## src/rtl/mmio_sim_monitor.sv

```systemverilog
// mmio_sim_monitor
//   MMIO-mapped simulation/board monitor. Provides a sticky halt register with
//   a halt code, NCH byte-console channels (each a DEPTH-entry FIFO drained
//   over ready/valid), and a free-running cycle counter with an abort limit.
//
// Ports
//   clk, rstn                 system clock, asynchronous active-low reset
//   mmio_oe                   access strobe (one cycle per access)
//   mmio_we[3:0]              write iff mmio_we[0], otherwise the access is a read
//   mmio_addr, mmio_wdata     byte address and write data
//   mmio_rdata                registered read data, updated only by reads
//   max_cycle                 abort limit, 0 disables
//   halted, halt_code         sticky halt flag and the data written to HALT
//   abort                     sticky, set once the cycle count passes max_cycle
//   tx_valid/tx_ready/tx_data per-channel FIFO drain, channel c at tx_data[8c+:8]
//
// Map (offset from BASE)
//   0x000 HALT, 0x100+16c TXD[c], 0x104+16c TXS[c], 0x200/0x204 CYC lo/hi
module mmio_sim_monitor #(
  parameter logic [31:0] BASE  = 32'hf0000000,
  parameter int          NCH   = 2,
  parameter int          DEPTH = 16,
  parameter int          CW    = 64
) (
  input  logic             clk,
  input  logic             rstn,
  input  logic             mmio_oe,
  input  logic [3:0]       mmio_we,
  input  logic [31:0]      mmio_addr,
  input  logic [31:0]      mmio_wdata,
  output logic [31:0]      mmio_rdata,
  input  logic [CW-1:0]    max_cycle,
  output logic             halted,
  output logic [31:0]      halt_code,
  output logic             abort,
  output logic [NCH-1:0]   tx_valid,
  input  logic [NCH-1:0]   tx_ready,
  output logic [NCH*8-1:0] tx_data
);

  localparam int PW   = $clog2(DEPTH);
  localparam int CNTW = $clog2(DEPTH + 1);
  localparam logic [CNTW-1:0] FULL_CNT = CNTW'(DEPTH);

  logic [31:0]     off_s;
  logic [3:0]      ch_s;
  logic            wr_s, rd_s, stop_s, ch_ok_s;
  logic            is_halt_s, is_txd_s, is_txs_s, is_cyc_lo_s, is_cyc_hi_s;
  logic [CW-1:0]   cycle_r;
  logic            abort_set_s;
  logic [NCH-1:0]  full_s, ovf_s;
  logic [CNTW-1:0] cnt_s [NCH];
  logic            sel_full_s, sel_ovf_s;
  logic [CNTW-1:0] sel_cnt_s;
  logic [31:0]     rd_val_s;
  logic            unused_s;

  assign unused_s = ^mmio_we[3:1];

  // Address decode relative to the window base.
  assign off_s       = mmio_addr - BASE;
  assign ch_s        = off_s[7:4];
  assign ch_ok_s     = (32'(ch_s) < 32'(NCH));
  assign wr_s        = mmio_oe && mmio_we[0];
  assign rd_s        = mmio_oe && !mmio_we[0];
  assign stop_s      = halted || abort;
  assign is_halt_s   = (off_s == 32'h0000_0000);
  assign is_txd_s    = (off_s[31:8] == 24'h000001) && (off_s[3:0] == 4'h0) && ch_ok_s;
  assign is_txs_s    = (off_s[31:8] == 24'h000001) && (off_s[3:0] == 4'h4) && ch_ok_s;
  assign is_cyc_lo_s = (off_s == 32'h0000_0200);
  assign is_cyc_hi_s = (off_s == 32'h0000_0204);
  assign abort_set_s = (max_cycle != {CW{1'b0}}) && (cycle_r > max_cycle);

  // Per-channel FIFOs. The head byte is registered from the next-state
  // pointers so tx_data is a flop output and is zero at reset.
  for (genvar c = 0; c < NCH; c++) begin : g_ch
    logic [7:0]      mem_r [DEPTH];
    logic [PW-1:0]   rd_ptr_r, wr_ptr_r, rd_nxt_s;
    logic [CNTW-1:0] count_r, count_nxt_s;
    logic            sel_s, push_req_s, push_s, pop_s, valid_r, ovf_r;
    logic [7:0]      head_r, head_nxt_s;

    assign sel_s      = (ch_s == 4'(c));
    assign full_s[c]  = (count_r == FULL_CNT);
    assign pop_s      = valid_r && tx_ready[c];
    assign push_req_s = wr_s && is_txd_s && sel_s && !stop_s;
    // A full FIFO still accepts a push when it pops in the same cycle.
    assign push_s     = push_req_s && (!full_s[c] || pop_s);
    assign rd_nxt_s   = pop_s ? (rd_ptr_r + PW'(1)) : rd_ptr_r;
    assign cnt_s[c]   = count_r;
    assign ovf_s[c]   = ovf_r;
    assign tx_valid[c]       = valid_r;
    assign tx_data[8*c +: 8] = head_r;

    // Occupancy after this cycle's push/pop.
    always_comb begin
      count_nxt_s = count_r;
      case ({push_s, pop_s})
        2'b10:   count_nxt_s = count_r + CNTW'(1);
        2'b01:   count_nxt_s = count_r - CNTW'(1);
        default: count_nxt_s = count_r;
      endcase
    end

    // Next head: the incoming byte when it lands in the head slot, else memory.
    always_comb begin
      head_nxt_s = 8'h00;
      if (count_nxt_s == {CNTW{1'b0}}) begin
        head_nxt_s = 8'h00;
      end else if (push_s && (rd_nxt_s == wr_ptr_r)) begin
        head_nxt_s = mmio_wdata[7:0];
      end else begin
        head_nxt_s = mem_r[rd_nxt_s];
      end
    end

    // FIFO storage; contents are only observed through the head register.
    always_ff @(posedge clk) begin
      if (push_s) mem_r[wr_ptr_r] <= mmio_wdata[7:0];
    end

    // FIFO control state and sticky overflow flag.
    always_ff @(posedge clk or negedge rstn) begin
      if (!rstn) begin
        rd_ptr_r <= {PW{1'b0}};
        wr_ptr_r <= {PW{1'b0}};
        count_r  <= {CNTW{1'b0}};
        valid_r  <= 1'b0;
        head_r   <= 8'h00;
        ovf_r    <= 1'b0;
      end else begin
        rd_ptr_r <= rd_nxt_s;
        if (push_s) wr_ptr_r <= wr_ptr_r + PW'(1);
        count_r  <= count_nxt_s;
        valid_r  <= (count_nxt_s != {CNTW{1'b0}});
        head_r   <= head_nxt_s;
        if (push_req_s && !push_s) ovf_r <= 1'b1;
        else if (wr_s && is_txs_s && sel_s) ovf_r <= 1'b0;
      end
    end
  end

  // Select the addressed channel's status by OR-ing masked per-channel values.
  always_comb begin
    sel_full_s = 1'b0;
    sel_ovf_s  = 1'b0;
    sel_cnt_s  = {CNTW{1'b0}};
    for (int c = 0; c < NCH; c++) begin
      sel_full_s = sel_full_s | (full_s[c] & (ch_s == 4'(c)));
      sel_ovf_s  = sel_ovf_s  | (ovf_s[c]  & (ch_s == 4'(c)));
      sel_cnt_s  = sel_cnt_s  | (cnt_s[c]  & {CNTW{ch_s == 4'(c)}});
    end
  end

  // Read data mux; unmapped offsets and absent channels read as zero.
  always_comb begin
    rd_val_s = 32'h0000_0000;
    if (is_halt_s) begin
      rd_val_s = {31'h0, halted};
    end else if (is_txd_s) begin
      rd_val_s = {31'h0, ~sel_full_s};
    end else if (is_txs_s) begin
      rd_val_s = {16'(sel_cnt_s), 15'h0, sel_ovf_s};
    end else if (is_cyc_lo_s) begin
      rd_val_s = cycle_r[31:0];
    end else if (is_cyc_hi_s) begin
      rd_val_s = 32'(cycle_r[CW-1:32]);
    end else begin
      rd_val_s = 32'h0000_0000;
    end
  end

  // Registered read data, held between reads.
  always_ff @(posedge clk or negedge rstn) begin
    if (!rstn) mmio_rdata <= 32'h0000_0000;
    else if (rd_s) mmio_rdata <= rd_val_s;
  end

  // Halt register; frozen once halted or aborted.
  always_ff @(posedge clk or negedge rstn) begin
    if (!rstn) begin
      halted    <= 1'b0;
      halt_code <= 32'h0000_0000;
    end else if (wr_s && is_halt_s && !stop_s) begin
      halted    <= 1'b1;
      halt_code <= mmio_wdata;
    end
  end

  // Saturating cycle counter and sticky abort.
  always_ff @(posedge clk or negedge rstn) begin
    if (!rstn) begin
      cycle_r <= {CW{1'b0}};
      abort   <= 1'b0;
    end else begin
      if (abort_set_s) abort <= 1'b1;
      if (!stop_s && (cycle_r != {CW{1'b1}})) cycle_r <= cycle_r + CW'(1);
    end
  end

endmodule
```

## config.mk

```make
export PLATFORM = asap7
export DESIGN_NAME = mmio_sim_monitor
export DESIGN_NICKNAME = d
export VERILOG_FILES = /design/src/rtl/mmio_sim_monitor.sv
export SDC_FILE = /design/constraint.sdc
export NUM_CORES = 1
export LEC_CHECK = 0
export BUFFER_PORTS_ARGS = -buffer_cell BUFx2_ASAP7_75t_R
export CORE_ASPECT_RATIO = 1.75
export CORE_UTILIZATION = 41
export CORNER = TC
export DETAILED_ROUTE_END_ITERATION = 6
export GPL_TIMING_DRIVEN = 0
export PLACE_DENSITY = 0.57
export SKIP_CTS_REPAIR_TIMING = 1
export SYNTH_ARGS = -nofsm -noshare
export SYNTH_HDL_FRONTEND = slang
export SYNTH_SLANG_ARGS = --single-unit
export TNS_END_PERCENT = 20
```

## constraint.sdc

```tcl
# times in ps, capacitances in fF
create_clock -name clk -period 575 [get_ports clk]
set_input_delay 0 -clock clk [delete_from_list [all_inputs] [get_ports clk]]
set_output_delay 0 -clock clk [all_outputs]
set_load 3 [all_outputs]
```

==> parameters.txt, run 1 <==
Parameter                              Value

Outcome
  Status ... completed

Timing
  Fin crit share ... 95.58%
  Total Neg Setup Slack ... 0 ps
  RSZ-0062 raised after global routing ... false
  Slew at the pin with the worst max-slew slack ... 174.0 ps
  Final Slew Violations ... 0
  Number of endpoints with negative hold slack in the final report ... 0
  Min setup slack post-route ... 25.41 ps
  Setup Skew ... 11.36 ps
  Final setup vio count ... 0
  Worst slew slack as a fraction of its limit ... 45.61%
  Final worst path period need ... 549.6 ps
  FMAX ... 1820 MHz
  Worst hold slack across all endpoints ... 4.490 ps

Global route
  Total routing resource utilization after global routing ... 11.82%
  Largest net degree at the start of global routing ... 65
  Wire length of the first global-routing pass ... 14510 µm
  Number of global-route vias before repair ... 23780
  GRT overflow ... 0

Drt
  Total iterations of the first detailed-routing run ... 7
  Mean number of vias per cell ... 7.718
  Vias ... 26570
  DRC errors left ... 0
  Sum of routed wire length over all layers ... 10460 µm
  Number of routed nets with antenna violations ... 0
  Iteration-0 DRC count of the detailed router ... 466
  Average wire per cell in the routed design ... 3.039 µm

Floorplan
  Number of top-level pins ... 221
  Effective utilization at floorplan ... 41.38%
  Height of the chip ... 41.18 µm
  Core region area ... 869.2 µm²
  DIE WIDTH ... 24.39 µm
  Std cell rows ... 144
  Die outline area ... 0.001004 mm²

Clock network
  Clock Tree Root ... BUFx8
  Number of buffers on the longest clock path ... 3
  Register clock-pin slew on the reported worst setup and hold paths ... 18 ps
  Clock buffer count from CTS ... 23
  Number of H-tree levels ... 1
  CTS tree ... done
  Number of clock sinks seen by CTS ... 432
  Clock Latency Late Sink ... 99 ps

Pwr
  Cell Pwr Density ... 6621 mW/mm²
  Switching component of the power ... 1.038 mW
  Leakage Power ... 374.0 nW
  Combinational power share ... 44.6%
  Sequential Power Share ... 32.7%
  Final total power ... 2.757 mW
  Worst-case vdd ir drop ... 2651 µV
  Cell internal pwr ... 1.719 mW
  Fraction of power consumed by the clock network ... 22.7%
  Switching part of the total ... 37.64%

Setup path
  Critical Path Source Type ... register
  Category of the worst setup path capture point ... register
  Worst Path Arrival ... 635 ps
  Critical path data required time ... 660 ps
  Largest driver fanout on the critical path ... 9
  Critical path start-end classification ... register to register

Yosys
  Ys async rst share ... 40.74%
  Synth area leader ... DFFHQNx1
  Netlist cell types ... 45
  Cell types with the largest area share after synthesis ... DFFHQNx1 21%, DFFASRHQNx1 19%, OA21x2 11%
  Mapped Cells ... 2517
  Number of register bits inferred by synthesis ... 432
  Number of synthesis warnings ... 1
  Average cell area after synthesis ... 0.1429 µm²
  Post-synthesis sequential area ratio ... 39.30%
  Post-synth top flop ... DFFHQNx1
  Post-synthesis instance area ... 359.7 µm²
  Area share of the leading cell type in the synthesized netlist ... 20.75%

Finish
  Most common cell after layout, fill and taps aside ... BUFx2
  Commonest non-fill, non-tap cells in the layout ... 597 x BUFx2, 375 x OA21x2, 355 x NAND2x1, 256 x DFFHQNx1
  Final net count ... 3278
  Antenna diode count ... 0
  Fin cells ... 3443
  Ratio of cells with drive above 1 in the final layout ... 45.23%
  Area added between synthesis and finish ... 15.78%

Place
  Count of buffers from port buffering ... 217
  Post-DP HPWL ... 8117 µm
  Post-placement worst setup slack ... 31.84 ps
  Placed instance count ... 3199
  Gp weighted congestion ... 0.6700

Hold path
  Tightest Hold Check Type ... input pin to async pin

Job
  Number of max-cap violations ... 0
==> cell usage after synthesis (all sizes together) (6+ instances only) <==
cell	n
OA21	375
NAND2	355
DFFHQN	256
BUF	232
DFFASRHQN	176
INV	149
AND3	125
OR3	81
OR4	72
OA31	65
OR2	61
AOI21	51
XOR2	50
XNOR2	48
OA211	45
OR5	44
AO21	43
AOI221	34
AO211	32
AND2	29
NOR2	29
AO32	27
AND4	22
OAI22	18
NOR3	14
OAI21	13
AND5	12
AO221	12
OA22	11
AOI211	10
OA222	6
==> critical path, cell delays in order (launching register included) <==
cell,delay [ps]
DFFASRHQNx1,92
NAND2x1,38
OR5x1,55
OR4x1,44
BUFx2,34
NAND2x1,30
INVx1,19
FAx1,42
OR4x1,29
NOR3x1,20
OA21x2,30
OR4x1,57
OA211x2,44
==> sequential cells by signal, indices dropped and copies added, names as in the netlist <==
signal and cells:
g_ch.mem_r 256, cycle_r 64, halt_code 32, mmio_rdata 32, g_ch.head_r 16, g_ch.count_r 10, g_ch.rd_ptr_r 8, g_ch.wr_ptr_r 8
g_ch.ovf_r 2, g_ch.valid_r 2, abort 1, halted 1
==> through the flow <==
| step | util, % | area, µm² |
|---|---|---|
| after CTS | 46.20 | 401.5 |
| after global placement | 45.05 | 391.6 |
| final | 47.91 | 416.4 |
| after global routing | 47.91 | 416.4 |
| after floorplan | - | 367.3 |
| after detailed placement | 45.15 | 392.5 |
==> final timing paths <==
check	startpoint	to	slack [ps]	cells after the start
worst min register to register	mmio_rdata[12]	mmio_rdata[12]	57	1
max in group asynchronous	rstn	mmio_rdata[11]	501	6
min in group clk	mmio_wdata[4]	g_ch[0].mem_r[8][4]	6	5
worst max-delay path	halted	g_ch[0].head_r[5]	25	12
worst min-delay path	rstn	cycle_r[44]	4	6
worst max register to register	halted	g_ch[0].head_r[5]	25	12
==> layout make-up <==
cell class	instances	area, µm²
Buffer	232	19.73
Clock buffer	37	8.748
Clock inverter	4	0.3062
Fill cell	4351	452.8
Inverter	149	6.532
Multi-Input combinational cell	1703	192.0
Sequential cell	432	141.4
Tap cell	288	8.398
Tie cell	176	7.698
Timing Repair Buffer	422	31.64
==> kinds of logic after synthesis <==
family | count (synthesis) | share of synthesized area, %
fa+ha+maj | 6 | 0.2594
buf+inv | 381 | 7.300
xor+xnor | 98 | 4.370
simple gates | 848 | 21.83
other cells | 1 | 0.01216
flops | 432 | 39.30
compound gates | 751 | 26.93
==> power by group through the flow <==
stage / clock [mW] / combinational (mW) / sequential, mW
after floorplan: 0 / 0.925 / 0.920
after global placement: 0 / 1.20 / 0.928
after detailed placement: 0 / 1.20 / 0.928
after CTS: 0.634 / 1.20 / 0.903
after global routing: 0.656 / 1.27 / 0.903
final: 0.626 / 1.23 / 0.902
==> routing by layer <==
layer	vias to the layer above	wire [µm]	part of all wire, %	track usage [%]
M7	-	33	0.32	0.3385
M6	6	1	0.0096	0
M5	6	555	5.3	4.384
M4	211	626	6.0	1.504
M3	1319	5963	57	28.54
M2	15090	3283	31	21.93
M1	9938	-	-	-
Note: power is estimated with default switching activity, not from simulation.
==> inputs of run 2 (changes only) <==
Settings changed: PLACE_DENSITY 0.57 to not set, PLACE_DENSITY_LB_ADDON set to 0.25.
==> parameters.txt, run 2 (same netlist as run 1, synthesis figures left out) <==
Parameter                              Value

Setup path
  Critical Path Source Type ... register
  Worst Path Arrival ... 652 ps
  R2r setup slk ... 12 ps
  R2R Path End ... g_ch[0].head_r[0]
  Length in cells of the worst reg-to-reg path ... 12
  Category of the worst setup path capture point ... register
  Critical path data required time ... 664 ps
  Ordered list of cells on the worst path ... NAND2x1 -> OR5x1 -> OR4x1 -> BUFx2 -> NAND2x1 -> INVx1 -> FAx1 -> OR4x1 -> NOR3x1 -> OA21x2 -> OR4x1 -> OA211x2
  Cell family with the largest share of critical-path delay ... simple AND/OR/NAND/NOR gates
  Largest driver fanout on the critical path ... 9
  Largest stage delay, worst path ... 90 ps
  Cell repeated most along the worst path ... OR4x1
  WP buf/inv ... 2
  WP depth ... 12
  Slowest stage cell, crit path ... DFFASRHQNx1
  Critical path start-end classification ... register to register
  Startpoint of the worst-slack reg-to-reg timing path ... abort

Timing
  RSZ-0062 raised after global routing ... false
  Final Slew Violations ... 0
  Worst slew slack as a fraction of its limit ... 44.17%
  Final worst path period need ... 562.8 ps
  Total Neg Setup Slack ... 0 ps
  Final setup vio count ... 0
  FMAX ... 1777 MHz
  Slew at the pin with the worst max-slew slack ... 178.7 ps
  Fin crit share ... 97.88%
  Number of endpoints with negative hold slack in the final report ... 0
  Setup Skew ... 12.46 ps

Hold path
  Destination of the worst hold path ... g_ch[0].mem_r[0][7]
  Tightest Hold Check Type ... input pin to register
  Hold path startpoint ... mmio_wdata[7]
  Instance count along the most critical hold path ... 5

Place
  Post-DP HPWL ... 7901 µm
  Count of buffers from port buffering ... 217
  Gp weighted congestion ... 0.6527
  Placed instance area ... 392.5 µm²

Clock network
  CTS tree ... done
  Clock buffer count from CTS ... 23
  Clock Tree Root ... BUFx8
  Number of clock sinks seen by CTS ... 432
  Register clock-pin slew on the reported worst setup and hold paths ... 20 ps
  Clock Latency Late Sink ... 100 ps
  Number of H-tree levels ... 1
  Number of buffers on the longest clock path ... 3

Floorplan
  Die outline area ... 0.001004 mm²
  Number of top-level pins ... 221
  Core region area ... 869.2 µm²
  Std cell rows ... 144
  Height of the chip ... 41.18 µm
  Effective utilization at floorplan ... 41.38%
  DIE WIDTH ... 24.39 µm

Finish
  Final standard cell area without fillers ... 417.6 µm²
  Largest Register ... g_ch.mem_r
  Most common cell after layout, fill and taps aside ... BUFx2
  Ratio of cells with drive above 1 in the final layout ... 45.28%
  FILL cells ... 4240
  Seq. cell area ... 141.4 µm²
  Commonest non-fill, non-tap cells in the layout ... 591 x BUFx2, 375 x OA21x2, 355 x NAND2x1, 256 x DFFHQNx1
  Antenna diode count ... 0
  Area added between synthesis and finish ... 16.10%
  Final net count ... 3282
  Number of flip-flops in the largest register ... 256
  Top flop regs ... g_ch.mem_r x256, cycle_r x64
  Area of combinational cells with multiple inputs ... 192.0 µm²

Drt
  Vias ... 26720
  Sum of routed wire length over all layers ... 10210 µm
  Iteration-0 DRC count of the detailed router ... 447
  Mean number of vias per cell ... 7.753
  Number of routed nets with antenna violations ... 0
  Total iterations of the first detailed-routing run ... 4
  Average wire per cell in the routed design ... 2.964 µm
  DRC errors left ... 0

Pwr
  Cell Pwr Density ... 6676 mW/mm²
  Worst-case vdd ir drop ... 2724 µV
  Leakage Power ... 375.3 nW

Global route
  Total routing resource utilization after global routing ... 11.57%
  Number of global-route vias before repair ... 23850
  Wire length of the first global-routing pass ... 14290 µm
  Largest net degree at the start of global routing ... 65
  GRT overflow ... 0

Job
  Number of max-cap violations ... 0

Outcome
  Status ... completed
[run 2: changes by cell type in the layout (fill, tap and decap cells not counted)]
cell,before,now
BUFx2,597,591
INVx5,0,4
INVx4,1,0
BUFx3,36,37
CKINVDCx5p33,0,1
CKINVDCx8,0,2
INVx6,0,1
INVx3,3,4
BUFx4f,6,5
BUFx8,4,5
[run 2: final cells by class]
type	count	share of cell area, %
plain buffers	232	4.724
inverters	149	1.564
clock buffers	28	1.934
flip-flops and latches	432	33.85
clock inverters	12	0.4259
tie cells	176	1.843
well taps	288	2.011
multi-input cells	1703	45.98
repair buffers	426	7.667
[run 2: power breakdown]
part	total, mW	switching (mW)	internal (mW)
Sequential	0.903	0.0388	0.864
Clock	0.641	0.331	0.310
Combinational	1.24	0.705	0.539
[run 2: metal layers]
layer  routed length, µm  GRT usage [%]
M6                     1       0.006316
M2                  3033          20.57
M5                   644          4.955
M4                   670          1.628
M7                    26         0.2620
M3                  5837          28.11
[run 2: worst max path at each step]
stage           start           endpoint
3_3_place_gp   halted  g_ch[0].head_r[0]
5_1_grt         abort  g_ch[0].head_r[0]
4_1_cts        halted  g_ch[0].head_r[0]
3_5_place_dp   halted  g_ch[0].head_r[0]
2_1_floorplan  halted  g_ch[0].head_r[0]
6_report        abort  g_ch[0].head_r[0]
[run 2: per-stage QoR]
stage                     utilization, %  power, mW  cells  hold WS, ps  worst slack, ps
final                              48.05      2.788   3446        3.441            12.17
after global routing               48.05      2.846   3446       0.1435            3.824
after CTS                          46.29      2.760   3239       -90.57            12.18
after detailed placement           45.15      2.138   3199        20.94            23.29
after global placement             45.05      2.130   3197        27.43            23.28
after floorplan                        -      1.845   2692       -21.16            108.2
[run 2: worst min-delay path: stages]
cell and delay [ps]:
BUFx2 15, BUFx2 17, BUFx2 27, BUFx2 30
OA21x2 24
==> inputs of run 3 (changes only) <==
Settings changed: CAP_MARGIN set to 20.
Clock period 575 ps to 620 ps, I/O delays scaled along.
==> parameters.txt, run 3 (same netlist as run 1, synthesis figures left out) <==
Parameter                              Value

Drt
  WL M4 ... 663 µm
  M2 wire length ... 3052 µm
  Sum of M3 wire segment lengths after detailed routing ... 5862 µm
  Number of routed nets with antenna violations ... 0
  DRC errors left ... 0
  Mean number of vias per cell ... 7.767
  Iteration-0 DRC count of the detailed router ... 468
  Average wire per cell in the routed design ... 2.974 µm
  Total iterations of the first detailed-routing run ... 4
  Sum of routed wire length over all layers ... 10240 µm
  Vias ... 26750

Setup path
  Cell family with the largest share of critical-path delay ... simple AND/OR/NAND/NOR gates
  Critical Path Source Type ... register
  Critical path start-end classification ... register to register
  WP buf/inv ... 2
  Category of the worst setup path capture point ... register
  Ordered list of cells on the worst path ... NAND2x1 -> OR5x1 -> OR4x1 -> BUFx2 -> NAND2x1 -> INVx1 -> FAx1 -> OR4x1 -> NOR3x1 -> OA21x2 -> OR4x1 -> OA211x2
  Startpoint of the worst-slack reg-to-reg timing path ... halted
  Slowest stage cell, crit path ... DFFASRHQNx1
  Largest stage delay, worst path ... 94 ps
  R2r setup slk ... 51 ps
  Largest driver fanout on the critical path ... 9
  CP startpoint ... halted
  Cell repeated most along the worst path ... OR4x1
  Critical path data required time ... 706 ps
  Worst Path Arrival ... 655 ps

Pwr
  Combinational power share ... 44.6%
  Switching part of the total ... 38.53%
  Fraction of power consumed by the clock network ... 23.0%
  Sequential Power Share ... 32.4%
  Cell Pwr Density ... 6196 mW/mm²
  Worst-case vdd ir drop ... 2526 µV
  Switching component of the power ... 0.9964 mW
  Final total power ... 2.586 mW
  Leakage Power ... 374.7 nW
  Cell internal pwr ... 1.589 mW

Finish
  Final core area utilization ... 48.02%
  Commonest non-fill, non-tap cells in the layout ... 591 x BUFx2, 375 x OA21x2, 355 x NAND2x1, 256 x DFFHQNx1
  Number of flip-flops in the largest register ... 256
  Fin cells ... 3444
  Final net count ... 3280
  Area added between synthesis and finish ... 16.04%
  Ratio of cells with drive above 1 in the final layout ... 45.25%
  Most common cell after layout, fill and taps aside ... BUFx2
  Largest Register ... g_ch.mem_r
  Antenna diode count ... 0
  Top flop regs ... g_ch.mem_r x256, cycle_r x64
  Final standard cell area without fillers ... 417.4 µm²

Global route
  GRT overflow ... 0
  Largest net degree at the start of global routing ... 65
  Number of global-route vias before repair ... 23850
  Wire length of the first global-routing pass ... 14290 µm
  Total routing resource utilization after global routing ... 11.57%

Timing
  Fin crit share ... 91.83%
  FMAX ... 1756 MHz
  Total Neg Setup Slack ... 0 ps
  Setup Skew ... 12.94 ps
  Slew at the pin with the worst max-slew slack ... 179.2 ps
  Final Slew Violations ... 0
  Number of endpoints with negative hold slack in the final report ... 0
  Min setup slack post-route ... 50.66 ps
  RSZ-0062 raised after global routing ... false
  Final worst path period need ... 569.3 ps
  Final setup vio count ... 0
  Worst slew slack as a fraction of its limit ... 43.99%
  Worst hold slack across all endpoints ... 3.020 ps

Clock network
  Number of H-tree levels ... 1
  Clock Tree Root ... BUFx8
  Number of clock sinks seen by CTS ... 432
  Number of buffers on the longest clock path ... 3
  CTS tree ... done
  Clock buffer count from CTS ... 23
  Clock Latency Late Sink ... 101 ps
  Register clock-pin slew on the reported worst setup and hold paths ... 23 ps

Place
  Post-DP HPWL ... 7901 µm
  Post-placement worst setup slack ... 68.29 ps
  Placed instance count ... 3199
  Placed instance area ... 392.5 µm²
  Gp weighted congestion ... 0.6527
  Count of buffers from port buffering ... 217

Outcome
  Status ... completed

Floorplan
  Number of top-level pins ... 221
  Height of the chip ... 41.18 µm
  Die outline area ... 0.001004 mm²
  Core region area ... 869.2 µm²
  DIE WIDTH ... 24.39 µm
  Effective utilization at floorplan ... 41.38%
  Std cell rows ... 144

Hold path
  Tightest Hold Check Type ... input pin to register
  Hold path startpoint ... mmio_addr[6]

Job
  Number of max-cap violations ... 0
-- run 3: cell types whose count changed in the layout (fill, tap and decap cells not counted) --
cell,before,now
BUFx3,37,36
BUFx6f,17,16
-- run 3: tightest hold or removal path: stages --
cell and delay (ps):
BUFx2 13, BUFx2 17, OR3x1 29, OR3x1 23
OA222x2 25, OAI22x1 9
-- run 3: final cells by class --
| cell class | instances | area, µm² |
|---|---|---|
| Buffer | 232 | 19.73 |
| Clock buffer | 28 | 8.077 |
| Clock inverter | 12 | 1.779 |
| Fill cell | 4246 | 451.8 |
| Inverter | 149 | 6.532 |
| Multi-Input combinational cell | 1703 | 192.0 |
| Sequential cell | 432 | 141.4 |
| Tap cell | 288 | 8.398 |
| Tie cell | 176 | 7.698 |
| Timing Repair Buffer | 424 | 31.78 |
-- run 3: path summary, 6_finish.rpt --
kind	to	cells after the start
worst max-delay path	g_ch[0].head_r[0]	12
worst min register to register	mmio_rdata[25]	1
max in group asynchronous	g_ch[1].wr_ptr_r[3]	8
worst min-delay path	mmio_rdata[19]	6
min in group asynchronous	mmio_rdata[29]	7
worst max register to register	g_ch[0].head_r[0]	12
-- run 3: per-layer routing --
layer  GRT usage (%)  part of all wire (%)
M4             1.628                   6.5
M3             28.11                    57
M2             20.57                    30
M7            0.2620                  0.26
M6          0.006316                0.0098
M5             4.955                   6.2
-- run 3: power by group through the flow --
stage                     clock, mW  combinational [mW]  sequential [mW]
after floorplan                   0               0.857            0.853
after global placement            0                1.11            0.862
after detailed placement          0                1.12            0.861
after CTS                     0.598                1.12            0.838
after global routing          0.621                1.18            0.838
final                         0.595                1.15            0.837
